--- src/rtl/kbonacci_pkg.sv ---
// Shared types and helpers for the order-K recurrence generator.
package kbonacci_pkg;

  // Generator states: RUN streams terms, HALT parks after an unwrapped overflow.
  typedef enum logic {
    RUN  = 1'b0,
    HALT = 1'b1
  } state_t;

  // Legal bounds for the recurrence order K.
  localparam int ORDER_MIN = 2;
  localparam int ORDER_MAX = 8;

  // True when K is inside the supported range.
  function automatic bit order_legal(input int k);
    return (k >= ORDER_MIN) && (k <= ORDER_MAX);
  endfunction

  // Width that holds the sum of K terms of dw bits without loss.
  function automatic int sum_width(input int dw, input int k);
    return dw + $clog2(k);
  endfunction

endpackage

--- src/rtl/kbonacci_seq_gen_if.sv ---
// Control inputs and output stream of the K-bonacci generator.
interface kbonacci_seq_gen_if #(
  parameter int DATA_WIDTH = 32,
  parameter int IDX_WIDTH  = 16
);
  logic                  load;
  logic [DATA_WIDTH-1:0] seed_val;
  logic                  wrap_mode;
  logic [DATA_WIDTH-1:0] out;
  logic [IDX_WIDTH-1:0]  out_idx;
  logic                  out_valid;
  logic                  out_ready;
  logic                  ovf;
  logic                  halted;

  // Generator side: produces the stream and status.
  modport master (
    input  load, seed_val, wrap_mode, out_ready,
    output out, out_idx, out_valid, ovf, halted
  );

  // Consumer/controller side.
  modport slave (
    output load, seed_val, wrap_mode, out_ready,
    input  out, out_idx, out_valid, ovf, halted
  );
endinterface

--- src/rtl/kbonacci_sum.sv ---
// Combinational K-input adder: truncated sum plus carry-out indication.
module kbonacci_sum
  import kbonacci_pkg::*;
#(
  parameter int DATA_WIDTH = 32,
  parameter int ORDER      = 2
) (
  input  logic [DATA_WIDTH-1:0] terms_i [ORDER],
  output logic [DATA_WIDTH-1:0] sum_o,
  output logic                  carry_o
);
  localparam int SUM_W = sum_width(DATA_WIDTH, ORDER);

  // Running partial sums; stage gi+1 adds term gi to stage gi.
  logic [SUM_W-1:0] partial [ORDER+1];

  assign partial[0] = '0;

  for (genvar gi = 0; gi < ORDER; gi++) begin : g_acc
    assign partial[gi+1] = partial[gi] + {{(SUM_W-DATA_WIDTH){1'b0}}, terms_i[gi]};
  end

  assign sum_o   = partial[ORDER][DATA_WIDTH-1:0];
  assign carry_o = |partial[ORDER][SUM_W-1:DATA_WIDTH];

endmodule

--- src/rtl/kbonacci_seq_gen.sv ---
// Order-K recurrence stream source with seed load, overflow policy,
// sticky overflow flag and term index.
module kbonacci_seq_gen
  import kbonacci_pkg::*;
#(
  parameter int DATA_WIDTH = 32,
  parameter int ORDER      = 2,
  parameter int IDX_WIDTH  = 16
) (
  input  logic                clk,
  input  logic                resetn,
  kbonacci_seq_gen_if.master  bus
);

  if (!order_legal(ORDER)) begin : g_order_check
    $error("kbonacci_seq_gen: ORDER must lie in 2..8");
  end

  state_t                state_q, state_d;
  logic [DATA_WIDTH-1:0] h_q [ORDER];
  logic [DATA_WIDTH-1:0] h_d [ORDER];
  logic [IDX_WIDTH-1:0]  idx_q, idx_d;
  logic                  ovf_q, ovf_d;
  logic                  valid_q, valid_d;

  logic [DATA_WIDTH-1:0] sum;
  logic                  carry;

  kbonacci_sum #(
    .DATA_WIDTH (DATA_WIDTH),
    .ORDER      (ORDER)
  ) u_sum (
    .terms_i (h_q),
    .sum_o   (sum),
    .carry_o (carry)
  );

  wire advance = (state_q == RUN) && valid_q && bus.out_ready;

  // Next-state: load beats handshake; an advance either shifts or halts.
  always_comb begin
    state_d = state_q;
    h_d     = h_q;
    idx_d   = idx_q;
    ovf_d   = ovf_q;
    if (bus.load) begin
      for (int i = 1; i < ORDER; i++) h_d[i] = '0;
      h_d[0]  = bus.seed_val;
      idx_d   = '0;
      ovf_d   = 1'b0;
      state_d = RUN;
    end else if (advance) begin
      if (carry && !bus.wrap_mode) begin
        // Keep the last term visible; the stream stops here.
        ovf_d   = 1'b1;
        state_d = HALT;
      end else begin
        for (int i = ORDER - 1; i > 0; i--) h_d[i] = h_q[i-1];
        h_d[0] = sum;
        idx_d  = idx_q + IDX_WIDTH'(1);
        if (carry) ovf_d = 1'b1;
      end
    end
    // Valid is a register so it never follows out_ready combinationally.
    valid_d = (state_d == RUN);
  end

  // State, history, index and flag registers with synchronous reset.
  always_ff @(posedge clk) begin
    if (!resetn) begin
      state_q <= RUN;
      for (int i = 1; i < ORDER; i++) h_q[i] <= '0;
      h_q[0]  <= DATA_WIDTH'(1);
      idx_q   <= '0;
      ovf_q   <= 1'b0;
      valid_q <= 1'b0;
    end else begin
      state_q <= state_d;
      h_q     <= h_d;
      idx_q   <= idx_d;
      ovf_q   <= ovf_d;
      valid_q <= valid_d;
    end
  end

  assign bus.out       = h_q[0];
  assign bus.out_idx   = idx_q;
  assign bus.out_valid = valid_q;
  assign bus.ovf       = ovf_q;
  assign bus.halted    = (state_q == HALT);

endmodule

--- src/flat_wrapper.sv ---
// flat-port wrapper written by rule: the top's interface ports become plain ports
module kbonacci_seq_gen_flat import kbonacci_pkg::*;
#(
  parameter int DATA_WIDTH = 32,
  parameter int ORDER      = 2,
  parameter int IDX_WIDTH  = 16
)
  (clk, resetn, bus_load, bus_seed_val, bus_wrap_mode, bus_out_ready, bus_out, bus_out_idx, bus_out_valid, bus_ovf, bus_halted);
  kbonacci_seq_gen_if #(.DATA_WIDTH(DATA_WIDTH), .IDX_WIDTH(IDX_WIDTH)) bus_i ();
  input  logic clk;
  input  logic resetn;
  input wire logic [$bits(bus_i.load)-1:0] bus_load;
  input wire logic [$bits(bus_i.seed_val)-1:0] bus_seed_val;
  input wire logic [$bits(bus_i.wrap_mode)-1:0] bus_wrap_mode;
  input wire logic [$bits(bus_i.out_ready)-1:0] bus_out_ready;
  output wire logic [$bits(bus_i.out)-1:0] bus_out;
  output wire logic [$bits(bus_i.out_idx)-1:0] bus_out_idx;
  output wire logic [$bits(bus_i.out_valid)-1:0] bus_out_valid;
  output wire logic [$bits(bus_i.ovf)-1:0] bus_ovf;
  output wire logic [$bits(bus_i.halted)-1:0] bus_halted;
  assign bus_i.load = bus_load;
  assign bus_i.seed_val = bus_seed_val;
  assign bus_i.wrap_mode = bus_wrap_mode;
  assign bus_i.out_ready = bus_out_ready;
  assign bus_out = bus_i.out;
  assign bus_out_idx = bus_i.out_idx;
  assign bus_out_valid = bus_i.out_valid;
  assign bus_ovf = bus_i.ovf;
  assign bus_halted = bus_i.halted;
  kbonacci_seq_gen #(.DATA_WIDTH(DATA_WIDTH), .ORDER(ORDER), .IDX_WIDTH(IDX_WIDTH)) u_core (.clk(clk), .resetn(resetn), .bus(bus_i));
endmodule
--- config.mk ---
export PLATFORM = ihp-sg13g2
export DESIGN_NAME = kbonacci_seq_gen_flat
export DESIGN_NICKNAME = d
export VERILOG_FILES = /design/src/rtl/kbonacci_pkg.sv /design/src/rtl/kbonacci_seq_gen_if.sv /design/src/rtl/kbonacci_sum.sv /design/src/rtl/kbonacci_seq_gen.sv /design/src/flat_wrapper.sv
export SDC_FILE = /design/constraint.sdc
export NUM_CORES = 1
export LEC_CHECK = 0
export ABC_AREA = 1
export BUFFER_PORTS_ARGS = -buffer_cell sg13g2_buf_2
export CORE_MARGIN = 18
export CORE_UTILIZATION = 35
export CTS_CLUSTER_DIAMETER = 200
export DETAILED_ROUTE_END_ITERATION = 7
export GPL_TIMING_DRIVEN = 0
export PLACE_DENSITY = 0.55
export SYNTH_ARGS = -nofsm -noshare
export SYNTH_HDL_FRONTEND = slang
export SYNTH_HIERARCHICAL = 1
export SYNTH_SLANG_ARGS = --single-unit
--- constraint.sdc ---
create_clock -name clk -period 5.9 [get_ports clk]
set_input_delay 0 -clock clk [delete_from_list [all_inputs] [get_ports clk]]
set_output_delay 0 -clock clk [all_outputs]
set_load 0.05 [all_outputs]
==> summary.md, run 1 <==
Synthesis handed over a netlist of 695 instances. The run gives 0.0128 ns as the maximum clock skew at final layout. The tools report the number of warnings printed during yosys synthesis as 5.

The count of buffers added by post-CTS timing repair for setup was 0. The placed instances occupy a cell area of 10,800 um2. The total core area came out at 25,800 um2.

The detail route stage leaves a number of antenna-violating nets equal to 0. The fraction of layout instances using a drive strength above 1 is 15.7%. Of all nets on the critical path, the largest fanout is 8. The type of the setup path with the least slack is flip-flop to flip-flop. Global routing finished with a remaining overflow of 0.

Most used cell along the critical path: nand2_2. The checks that failed: max-fanout violations. The first TritonRoute pass finished after 4 iterations. The estimated wirelength of the detail-placed design was 15,100 um. The run gives 44.0% as the proportion of synthesized chip area in sequential cells. Via count of the first global-routing pass: 4,888. TritonCTS built the clock tree. Summed over its instances, the top area cell type makes up 44.0% of the synthesized netlist area. The tools report the count of cells resized by post-cts repair as 0. Largest net degree at the start of global routing: 17. In the synthesized netlist the dominant register cell turns out to be dfrbpq_1. The highest metal layer carrying signal wires in the routed design is Metal4. For this run, the post-layout net count is 979. For the global placement routability congestion, the log shows 0.521. Type of the tightest min-delay check: input pin to flip-flop. Global routing used 6.73% of the available tracks. After layout, the worst path uses 69.4% of the clock period. Root buffer cell: buf_8. The clock transition at the registers of the reported paths works out to 0.03 ns. The time the final worst path needs with I/O delays and setup is 4.09 ns, and the static leakage is 900 nW. Measured against its own limit, the worst slew margin works out to 90.2%. The initial antenna violation count is 0.

Dividing the detail-routed via count by the number of cells gives 4.91. The most frequently used cell type in the post-synthesis netlist was nand2_1. The tools report the number of H-tree branching levels as 4. For the number of failing hold endpoints at the final stage, the log shows 0.

The longest clock path from root to sink contains 2 buffers. For this block, wires on Metal2 add up to 9630 um. The required time reported for the critical path endpoint is 6.08 ns, and the area of the die is 39,400 um2. For this block, the initial DRC count from the detailed router was 180. The number of different library cells in the post-synthesis netlist is 22. The worst-skew pair later-pin latency was 0.30 ns; the total standard cell area after synthesis was 9240 um2.

Power spread over the standard cell area amounts to 127 nW/um2. Stage delay of the slowest cell on the critical path: 0.36 ns. The biggest area contributor in the post-synthesis netlist is dfrbpq_1. The initial core utilization was 35.9%; the number of primary I/O pins was 88. By count the netlist is led by 113 x nand2_1, 89 x inv_1, 88 x a21oi_1, 83 x dfrbpq_1, 57 x buf_1. Mean post-synth cell area: 13.3 um2.

The maximum clock rate came out at 244 MHz. The critical path endpoint category is a flip-flop. The logs give 0 for the residual DRC count and 36 for the count of hold buffers inserted by post-cts repair.

The cell type of the slowest stage on the worst timing path was dlygate4sd3_1. The tools report the signal arrival time at the worst endpoint as 4.27 ns. Setup total negative slack on the finished layout was measured at 0 ns. The finished layout cell area is 12,200 um2, and the measured slew at the worst slew-check pin is 0.247 ns. The global-route wire length before repair is 30,300 um. The area growth from synthesis to layout is 32.0%. The run gives 1 as the number of max-fanout violations in the final report.

The tools report the Metal4 routed wirelength as 173 um. The run gives 0 as the tap cell instance count. Setup violations remaining at the end of the flow were counted as 0. The die is 199 um tall. The flow ran to the end, but the final reports show violations. Dividing the detail-routed wire length by the instance count gives 20.0 um. Type of origin of the critical path: a flip-flop. Across the VDD grid, the largest voltage drop is 3830 uV. In this run the tool buffered the top-level ports with 86 buffer cells.

Measured along the x axis, the die boundary spans 199 um. In the post-synthesis netlist, the biggest area contributors are dfrbpq_1 44%, nand2_1 8.9%, a21oi_1 8.6%, inv_1 5.2%, nand2_2 4.7%. Setup repair after global routing left no endpoint under its margin. Fill cells in the final layout number 1,636. Row generation in the floorplan step produced 42 rows.

In the detailed route, the total length drawn on Metal3 is 9300 um. The routed via count is 4,683, and the number of flip-flops and latches in the synthesized netlist is 83. The number of clock sinks is 83.

Across the run, the number of max-cap violations was 0. The routed wire length is 19,100 um. In this run, CTS created clock tree buffers numbering 17. The run gives 0 as the count of inserted antenna diode cells. The run gives 0 as the number of pins exceeding their max-slew limit in the final report.
registers in the layout, indices dropped and copies added (netlist names):
name	cells
u_core/bus.halted	1
u_core/bus.out	32
u_core/bus.out_idx	16
u_core/bus.out_valid	1
u_core/bus.ovf	1
u_core/h_q	32
per-layer routing:
metal | track usage (%) | up-vias
Metal1 | - | 2689
Metal2 | 15.1 | 1961
Metal3 | 12.1 | 33
Metal4 | 0 | 0
Metal5 | 0 | -
worst max-delay path, delay by kind of cell (launching register included):
family | cells | cell delay, ns
flip-flops | 1 | 0.24
buffers and inverters | 7 | 1.09
AO/OA/AOI/OAI | 1 | 0.14
AND/OR/NAND/NOR | 37 | 2.51
cell usage in the layout (no fill, tap or decap):
| cell | Yosys | final |
|---|---|---|
| nand4_1 | 2 | 2 |
| xor2_1 | 12 | 12 |
| a21oi_1 | 88 | 88 |
| xnor2_1 | 23 | 23 |
| buf_8 | 0 | 1 |
| nor2b_1 | 7 | 7 |
| nand2b_1 | 1 | 1 |
| dfrbpq_1 | 83 | 83 |
| inv_1 | 89 | 102 |
| buf_16 | 0 | 16 |
| nor2_1 | 48 | 48 |
| buf_2 | 0 | 86 |
| nand2_2 | 40 | 40 |
| nor2_2 | 2 | 2 |
| a22oi_1 | 32 | 32 |
| and2_1 | 2 | 2 |
| nand2_1 | 113 | 113 |
| tiehi | 1 | 83 |
| nor3_1 | 15 | 15 |
| buf_1 | 57 | 81 |
| o21ai_1 | 38 | 38 |
| inv_2 | 2 | 2 |
| or2_1 | 24 | 24 |
| nand3_1 | 13 | 13 |
| nor3_2 | 3 | 3 |
| dlygate4sd3_1 | 0 | 36 |
layout make-up:
cell class | instances | area [um2] | share of cell area [%]
inverter | 91 | 499 | 4.09
sequential | 83 | 4070 | 33.3
timing repair buffer | 146 | 1540 | 12.6
multi-input combinational | 463 | 4260 | 34.9
clock buffer | 17 | 749 | 6.14
tie | 83 | 602 | 4.94
clock inverter | 13 | 70.8 | 0.580
buffer | 57 | 414 | 3.39
where the power goes:
group / internal [mW] / total, mW / switching (mW)
registers: 0.785 / 0.798 / 0.0134
logic: 0.0588 / 0.145 / 0.0859
clock network: 0.412 / 0.606 / 0.192
logic make-up after synthesis:
group / after synthesis / synth area share, %
simple gates: 270 / 24.4
buf+inv: 148 / 9.87
compound gates: 158 / 16.1
xor+xnor: 35 / 5.50
flops: 83 / 44.0
other cells: 1 / 0.0785
path summary, 6_finish.rpt:
check | startpoint | slack (ns) | cells past startpoint | endpoint
setup / recovery | u_core/bus.out[0] | 1.81 | 45 | u_core/bus.out[0]
hold / removal | bus_load | 0.15 | 4 | u_core/bus.out[2]
setup reg to reg | u_core/bus.out[0] | 1.81 | 45 | u_core/bus.out[0]
hold reg to reg | u_core/h_q[13] | 0.30 | 2 | u_core/h_q[13]
stage by stage:
| stage | setup slack (ns) | hold WS, ns | total power, mW | std cells | utilization (%) |
|---|---|---|---|---|---|
| finish | 1.81 | 0.148 | 1.55 | 953 | 47.4 |
| global route | 1.27 | 0.161 | 1.61 | 953 | 47.4 |
| CTS | 1.73 | 0.124 | 1.56 | 953 | 47.4 |
| detailed placement | 2.01 | 0.162 | 0.936 | 887 | 41.9 |
| global placement | 2.27 | 0.162 | 0.931 | 863 | 41.2 |
| floorplan | 2.90 | 0.0847 | 0.892 | 777 | - |
Note: power is estimated with default switching activity, not from simulation.
==> run 2, diff against run 1 <==
Settings changed: PLACE_DENSITY 0.55 to 0.57.
Clock period 5.9 ns to 3.65 ns, I/O delays scaled along.
==> run 2 against run 1 <==
Net effect: the flow still finishes with violations (max-fanout violations); combinational power is 65% higher; sequential share of layout area is 0.52 points lower; wire length is 2.7% higher; fmax is 20% higher; design area is 1.8% higher; largest power group unchanged; highest routed layer unchanged.
==> summary.md, run 2 (synthesis gave the netlist of run 1 again) <==
The run finished, with violations left. The final reports fail on max-fanout violations. Port buffering added 86 buffers.

The logs give 3.59 ns for the signal arrival time at the worst endpoint and 9420 um for the wire length on Metal3. Setup violations remaining at the end of the flow were counted as 0. Compared with the post-synthesis result, the final layout area differs by 34.3%. For the relative contribution of sequential cells to total power, the log shows 51.4%.

The final worst-path setup slack was 0.242 ns; the number of nets in the final layout was 1,002. For this design the static power due to leakage is 888 nW. The tools report the count of placed standard cells in the final layout, fillers left out as 976. The worst hold path belongs to the class input pin to flip-flop. The detailed router put a total of 10,100 um of wire on Metal2. The total core area was 25,800 um2. The stage delay of the slowest cell on the critical path works out to 0.22 ns. The buffer depth of the longest clock path is 2, and the final hold slack is 0.254 ns. The finished cells cover 12,400 um2. The run gives 5,076 as the via count of the first global-routing pass.

Broken down by cell family, the worst path's largest delay share belongs to simple AND/OR/NAND/NOR gates. The routed via count was 4,825. Most common cell after layout, fill and taps aside: nand2_1.

In the routed design, unresolved DRC markers number 0. Setup total negative slack on the finished layout was measured at 0 ns. The clock buffer count from CTS was 17. For this run, the detailed router's first-pass iteration total came to 4.

The die height works out to 199 um. The clock transition at the registers of the reported paths works out to 0.03 ns. The tools report the total congestion overflow as 0. Pin placement for this block handled 88 I/O pins. The type of origin of the critical path was a flip-flop. For this configuration, the core starts out at a cell density of 35.9%. The run gives 475 uW as the net switching power. The run gives 0 as the number of pins exceeding their max-slew limit in the final report. 0 antenna diodes ended up in the layout. The root buffer cell chosen for the clock tree is buf_8.

The number of failing hold endpoints at the final stage was 0; the internal portion of total power was 2.03 mW. The routed wire length is 19,600 um, and the power per cell area is 202 nW/um2. The logs give 0.31 ns for the worst-skew pair later-pin latency and 0.534 for the global placement routability congestion.

The fraction of layout instances using a drive strength above 1 works out to 16.6%. For the finished layout, the period the worst path requires is 3.41 ns. For the number of clock sinks, the log shows 83. In the layout the commonest cells are 112 x nand2_1, 102 x inv_1, 99 x buf_1, 88 x a21oi_1, 87 x buf_2.

Combinational cells account for 9.5% of the total power. The area of the die is 39,400 um2, and the number of max-fanout violations in the final report is 1. For the placement row count, the log shows 42.

From left edge to right edge, the die measures 199 um. Timing analysis after detailed placement gives a worst setup slack of -0.236 ns. The switching part of the total power is 18.9%.

The critical path is of the flip-flop to flip-flop type. The initial antenna violation count was 0; the measured slew at the worst slew-check pin was 0.244 ns. Along the worst path, the maximum fanout reaches 6.

In this run, the number of DRC markers left after iteration 0 of detailed routing was 164. The cell type of the slowest stage on the worst timing path was nor3_2. The clock power share is 39.0%. The worst path uses 93.4% of the clock period. The instance area at placement is 10,800 um2, and the power consumption is 2.51 mW. The vias per cell works out to 4.94. The tool flagged a number of max-cap violations equal to 0. At the worst endpoint, the required time is 3.83 ns. The run gives 5030 uV as the worst supply voltage drop on vdd. Entering global routing, the biggest net connects 17 pins. The logs give 0 for the residual antenna-violating net count after detailed routing and 48.2% for the final cell utilization of the core. The worst setup path is captured at a flip-flop.

Counting tap cells, the placed design contains a total of 887 instances. The Metal4 routed wirelength is 118 um. Detailed placement finished with a half-perimeter wire length of 15,200 um.

The global-route wire length before repair came out at 30,400 um. For this run, the total global-route usage over all layers was measured as 6.80%. TritonCTS built the clock tree. After detailed routing, the average wire length per cell comes to 20.1 um. The number of H-tree branching levels was 4.

Timing would allow up to 293 MHz. Measured against its own limit, the worst slew margin works out to 90.3%. Number of buffer and inverter instances along the worst setup path: 1. The tools report the maximum clock skew at final layout as 0.0152 ns. The most used cell along the critical path was nand2_2. The tap cell instance count came out at 0.
-- run 2: path summary, 6_finish.rpt --
kind,cells after the start,end,slack (ns),startpoint
worst min-delay path,3,u_core/bus.out[0],0.25,resetn
worst min register to register,2,u_core/h_q[22],0.30,u_core/h_q[22]
worst max-delay path,43,u_core/bus.out_idx[15],0.24,u_core/bus.out[1]
worst max register to register,43,u_core/bus.out_idx[15],0.24,u_core/bus.out[1]
-- run 2: per-layer routing --
metal   share of wire (%)  vias to the layer above  GRT usage (%)
Metal4               0.60                        0              0
Metal2                 51                     2063           15.3
Metal3                 48                       32           12.2
Metal1                  -                     2730              -
Metal5                  0                        -              0
-- run 2: cell type report --
class,count,area [um2]
clock buffers,17,749
fillers,1630,13300
plain buffers,57,415
repair buffers,169,1740
flip-flops and latches,83,4070
clock inverters,13,70.8
tie cells,83,602
multi-input cells,463,4270
inverters,91,499
-- run 2: power by group through the flow --
stage	Sequential, mW	Combinational, mW	Clock (mW)
floorplan	1.30	0.146	0
global placement	1.30	0.204	0
detailed placement	1.30	0.211	0
CTS	1.29	0.237	1.00
global route	1.29	0.265	1.04
finish	1.29	0.239	0.980
-- run 2: what timing repair did --
item | 4_1_cts | 5_1_grt
setup endpoints to repair | 24 | 64
hold buffers | 36 | 0
pin swaps | 1 | 10
setup buffers | 0 | 23
endpoints found under the hold margin | 34 | 0
resized for setup | 8 | 8
-- run 2: worst reg2reg max path, delay by kind of cell, from the launching register on --
kind	cells	stage delay, ns
and+or+nand+nor	40	2.87
DFF	1	0.20
xor gates and xnor gates	1	0.14
AOI/OAI and AO/OA	1	0.08
buffers and inverters	1	0.03
==> run 3, diff against run 2 <==
Settings changed: CORE_ASPECT_RATIO from default to 1.75, MAX_ROUTING_LAYER from default to Metal4.
==> run 3 against run 2 <==
Net effect: the flow still finishes with violations (max-fanout violations); flip-flop and latch count unchanged; power barely moved; cell count rose by 1.4%; sequential share of layout area shrank 0.32 points; setup slack got worse by 0.0084 ns; combinational power about the same; wire length up 2.0%; critical path type unchanged; critical endpoint is now u_core/bus.out[30].
==> summary.md, run 3 (synthesis gave the netlist of run 1 again) <==
The count of buffers added on input and output ports is 86. The initial antenna violation count was 0. The run gives 183 as the violation count after the first detailed-routing iteration.

The number of failing hold endpoints at the final stage is 0, and the maximum clock skew at final layout is 0.0191 ns. The tools report the critical path endpoint category as a flip-flop. The die boundary width is 159 um, and the count of endpoints failing setup in the final report is 0.

The residual antenna-violating net count after detailed routing came out at 0. Setup repair after global routing could not meet its margin everywhere. For this block, wires on Metal2 add up to 11,700 um.

The final route contains 4,896 vias. For the tap cell instance count, the log shows 0. In the global route stage, overall resource usage came out at 9.55%. The synthesis-to-layout area growth came out at 35.7%. The initialized floorplan defines 56 standard-cell rows. On the worst path, the slowest cell contributes a delay of 0.22 ns. The tools report the initial core utilization as 35.7%. After the flow finishes, the layout carries non-filler instances totaling 990. The via count of the first global-routing pass came out at 4,882. For this design the static power due to leakage is 888 nW.

After detailed routing, the Metal3 layer carries 8180 um of wire. Once detailed placement completed, the half-perimeter wirelength came to 15,500 um. Dividing the detail-routed via count by the number of cells gives 4.95. Headroom to the max-slew limit came out at 91.0%. Dividing the detail-routed wire length by the instance count gives 20.2 um. For the number of instances in the placed design, the log shows 887. TritonCTS built the clock tree. The logs give 1 for the number of max-fanout violations in the final report and 4 for the first-pass detailed-route iteration total. The total overflow left after global routing is 0. The largest net degree at the start of global routing was 17.

At the end of routability-driven placement, the weighted congestion stood at 0.648. The later pin in the worst-skew pair is clocked with a latency of 0.31 ns. The logs give 0 for the count of inserted antenna diode cells and 1,016 for the number of nets in the final layout. The tree is rooted in a buf_8. The number of H-tree branching levels is 4. The routed wire length is 20,000 um. The run finished, with violations left. The top cell types in the final layout, fill and taps aside, are 111 x nand2_1, 109 x buf_1, 102 x inv_1, 90 x buf_2, 88 x a21oi_1. Leaving out fill and tap cells, the most frequent cell in the layout is nand2_1. Max-cap violations in this run came to 0.

The routed design uses 149 um of Metal4 wire. Setup slack on the critical path of the routed design comes to 0.233 ns. Setup total negative slack on the finished layout was measured at 0 ns. Before CTS, the worst setup slack after placement is -0.249 ns. The number of clock sinks is 83, and the die height is 251 um. The setup check on the worst reg-to-reg path leaves a slack of 0.23 ns.

Dividing the final minimum period by the clock period gives 93.6%. For the worst setup path, the data arrival time is 3.59 ns. After clock tree synthesis, the clock-pin slew on the worst setup and hold paths is 0.03 ns. Among the stages of the critical path, the cell type that occurs most often is nand2_2. Cell type of the slowest stage on the worst timing path: dfrbpq_1.

The first global-routing pass estimated 30,900 um of wire. Number of pins exceeding their max-slew limit in the final report: 0. Area of the die: 39,900 um2.

Timing would allow up to 293 MHz. The checks that failed: max-fanout violations. For the filler cell count, the log shows 1,631.

The worst path needs 3.42 ns of the cycle, external delays included. The clock passes through at most 2 buffers. The power per cell area came out at 200 nW/um2. The required time reported for the critical path endpoint came out at 3.83 ns. The residual DRC count is 0, and the total core area is 25,900 um2. Highest net fanout along the worst path: 4.

Hold timing on the final database bottoms out at a slack of 0.252 ns. Summing all non-filler instances in the final layout gives an area of 12,500 um2. For the instance area at placement, the log shows 10,800 um2. The critical path in this run is classified as flip-flop to flip-flop. Clock tree synthesis inserted a total of 17 buffers. STA classifies the critical path startpoint as a flip-flop.

The worst supply voltage drop on vdd was 6390 uV; the measured slew at the worst slew-check pin was 0.226 ns. For this design the top-level I/O count stands at 88. Type of the tightest min-delay check: input pin to flip-flop. Of the cells placed in the final design, the portion with a size suffix greater than 1 is 17.0%.
==> run 3: changes by cell type in the layout (fill, tap and decap cells not counted), sizes merged <==
| cell | delta |
|---|---|
| buf | +14 |
==> run 3: area by class of cell <==
type	count	area (um2)	share of cell area, %
multi-input combinational	463	4270	34.1
sequential	83	4080	32.5
timing repair buffer	183	1840	14.7
clock buffer	17	749	5.97
tie	83	602	4.80
inverter	91	499	3.98
buffer	57	434	3.46
clock inverter	13	70.8	0.564
==> run 3: what timing repair did <==
action	CTS	global route
setup buffers	3	34
pin swaps	2	10
endpoints found under the hold margin	34	0
hold buffers	36	0
resized for setup	7	16
setup endpoints to repair	25	65
==> run 3: routing by layer <==
metal	up-vias	GRT usage [%]	share of wire (%)
Metal1	2765	-	-
Metal2	2100	18.5	58
Metal5	-	-	0
Metal4	0	0	0.74
Metal3	31	9.98	41
==> run 3: final timing paths <==
path	startpoint	endpoint	depth (start not counted)
worst min register to register	u_core/bus.ovf	u_core/bus.ovf	2
worst max-delay path	u_core/h_q[2]	u_core/bus.out[30]	48
worst min-delay path	resetn	u_core/bus.out[0]	3
worst max register to register	u_core/h_q[2]	u_core/bus.out[30]	48
==> run 3: power breakdown <==
group          total [mW]  internal (mW)  switching [mW]
sequential           1.29           1.27          0.0221
combinational       0.242         0.0995           0.142
clock               0.980          0.667           0.312
==> run 3: stage by stage <==
step | util (%) | power (mW)
floorplan | - | 1.44
global placement | 41.0 | 1.50
detailed placement | 41.7 | 1.51
CTS | 47.3 | 2.53
global route | 48.4 | 2.61
finish | 48.4 | 2.51
==> run 3: worst max-delay path: cells and delay by family, from the launching register on <==
kind	cells	cell delay, ns
XOR/XNOR	1	0.18
flip-flops	1	0.22
AO/OA/AOI/OAI	2	0.21
AND/OR/NAND/NOR	31	1.79
buffers and inverters	14	0.89
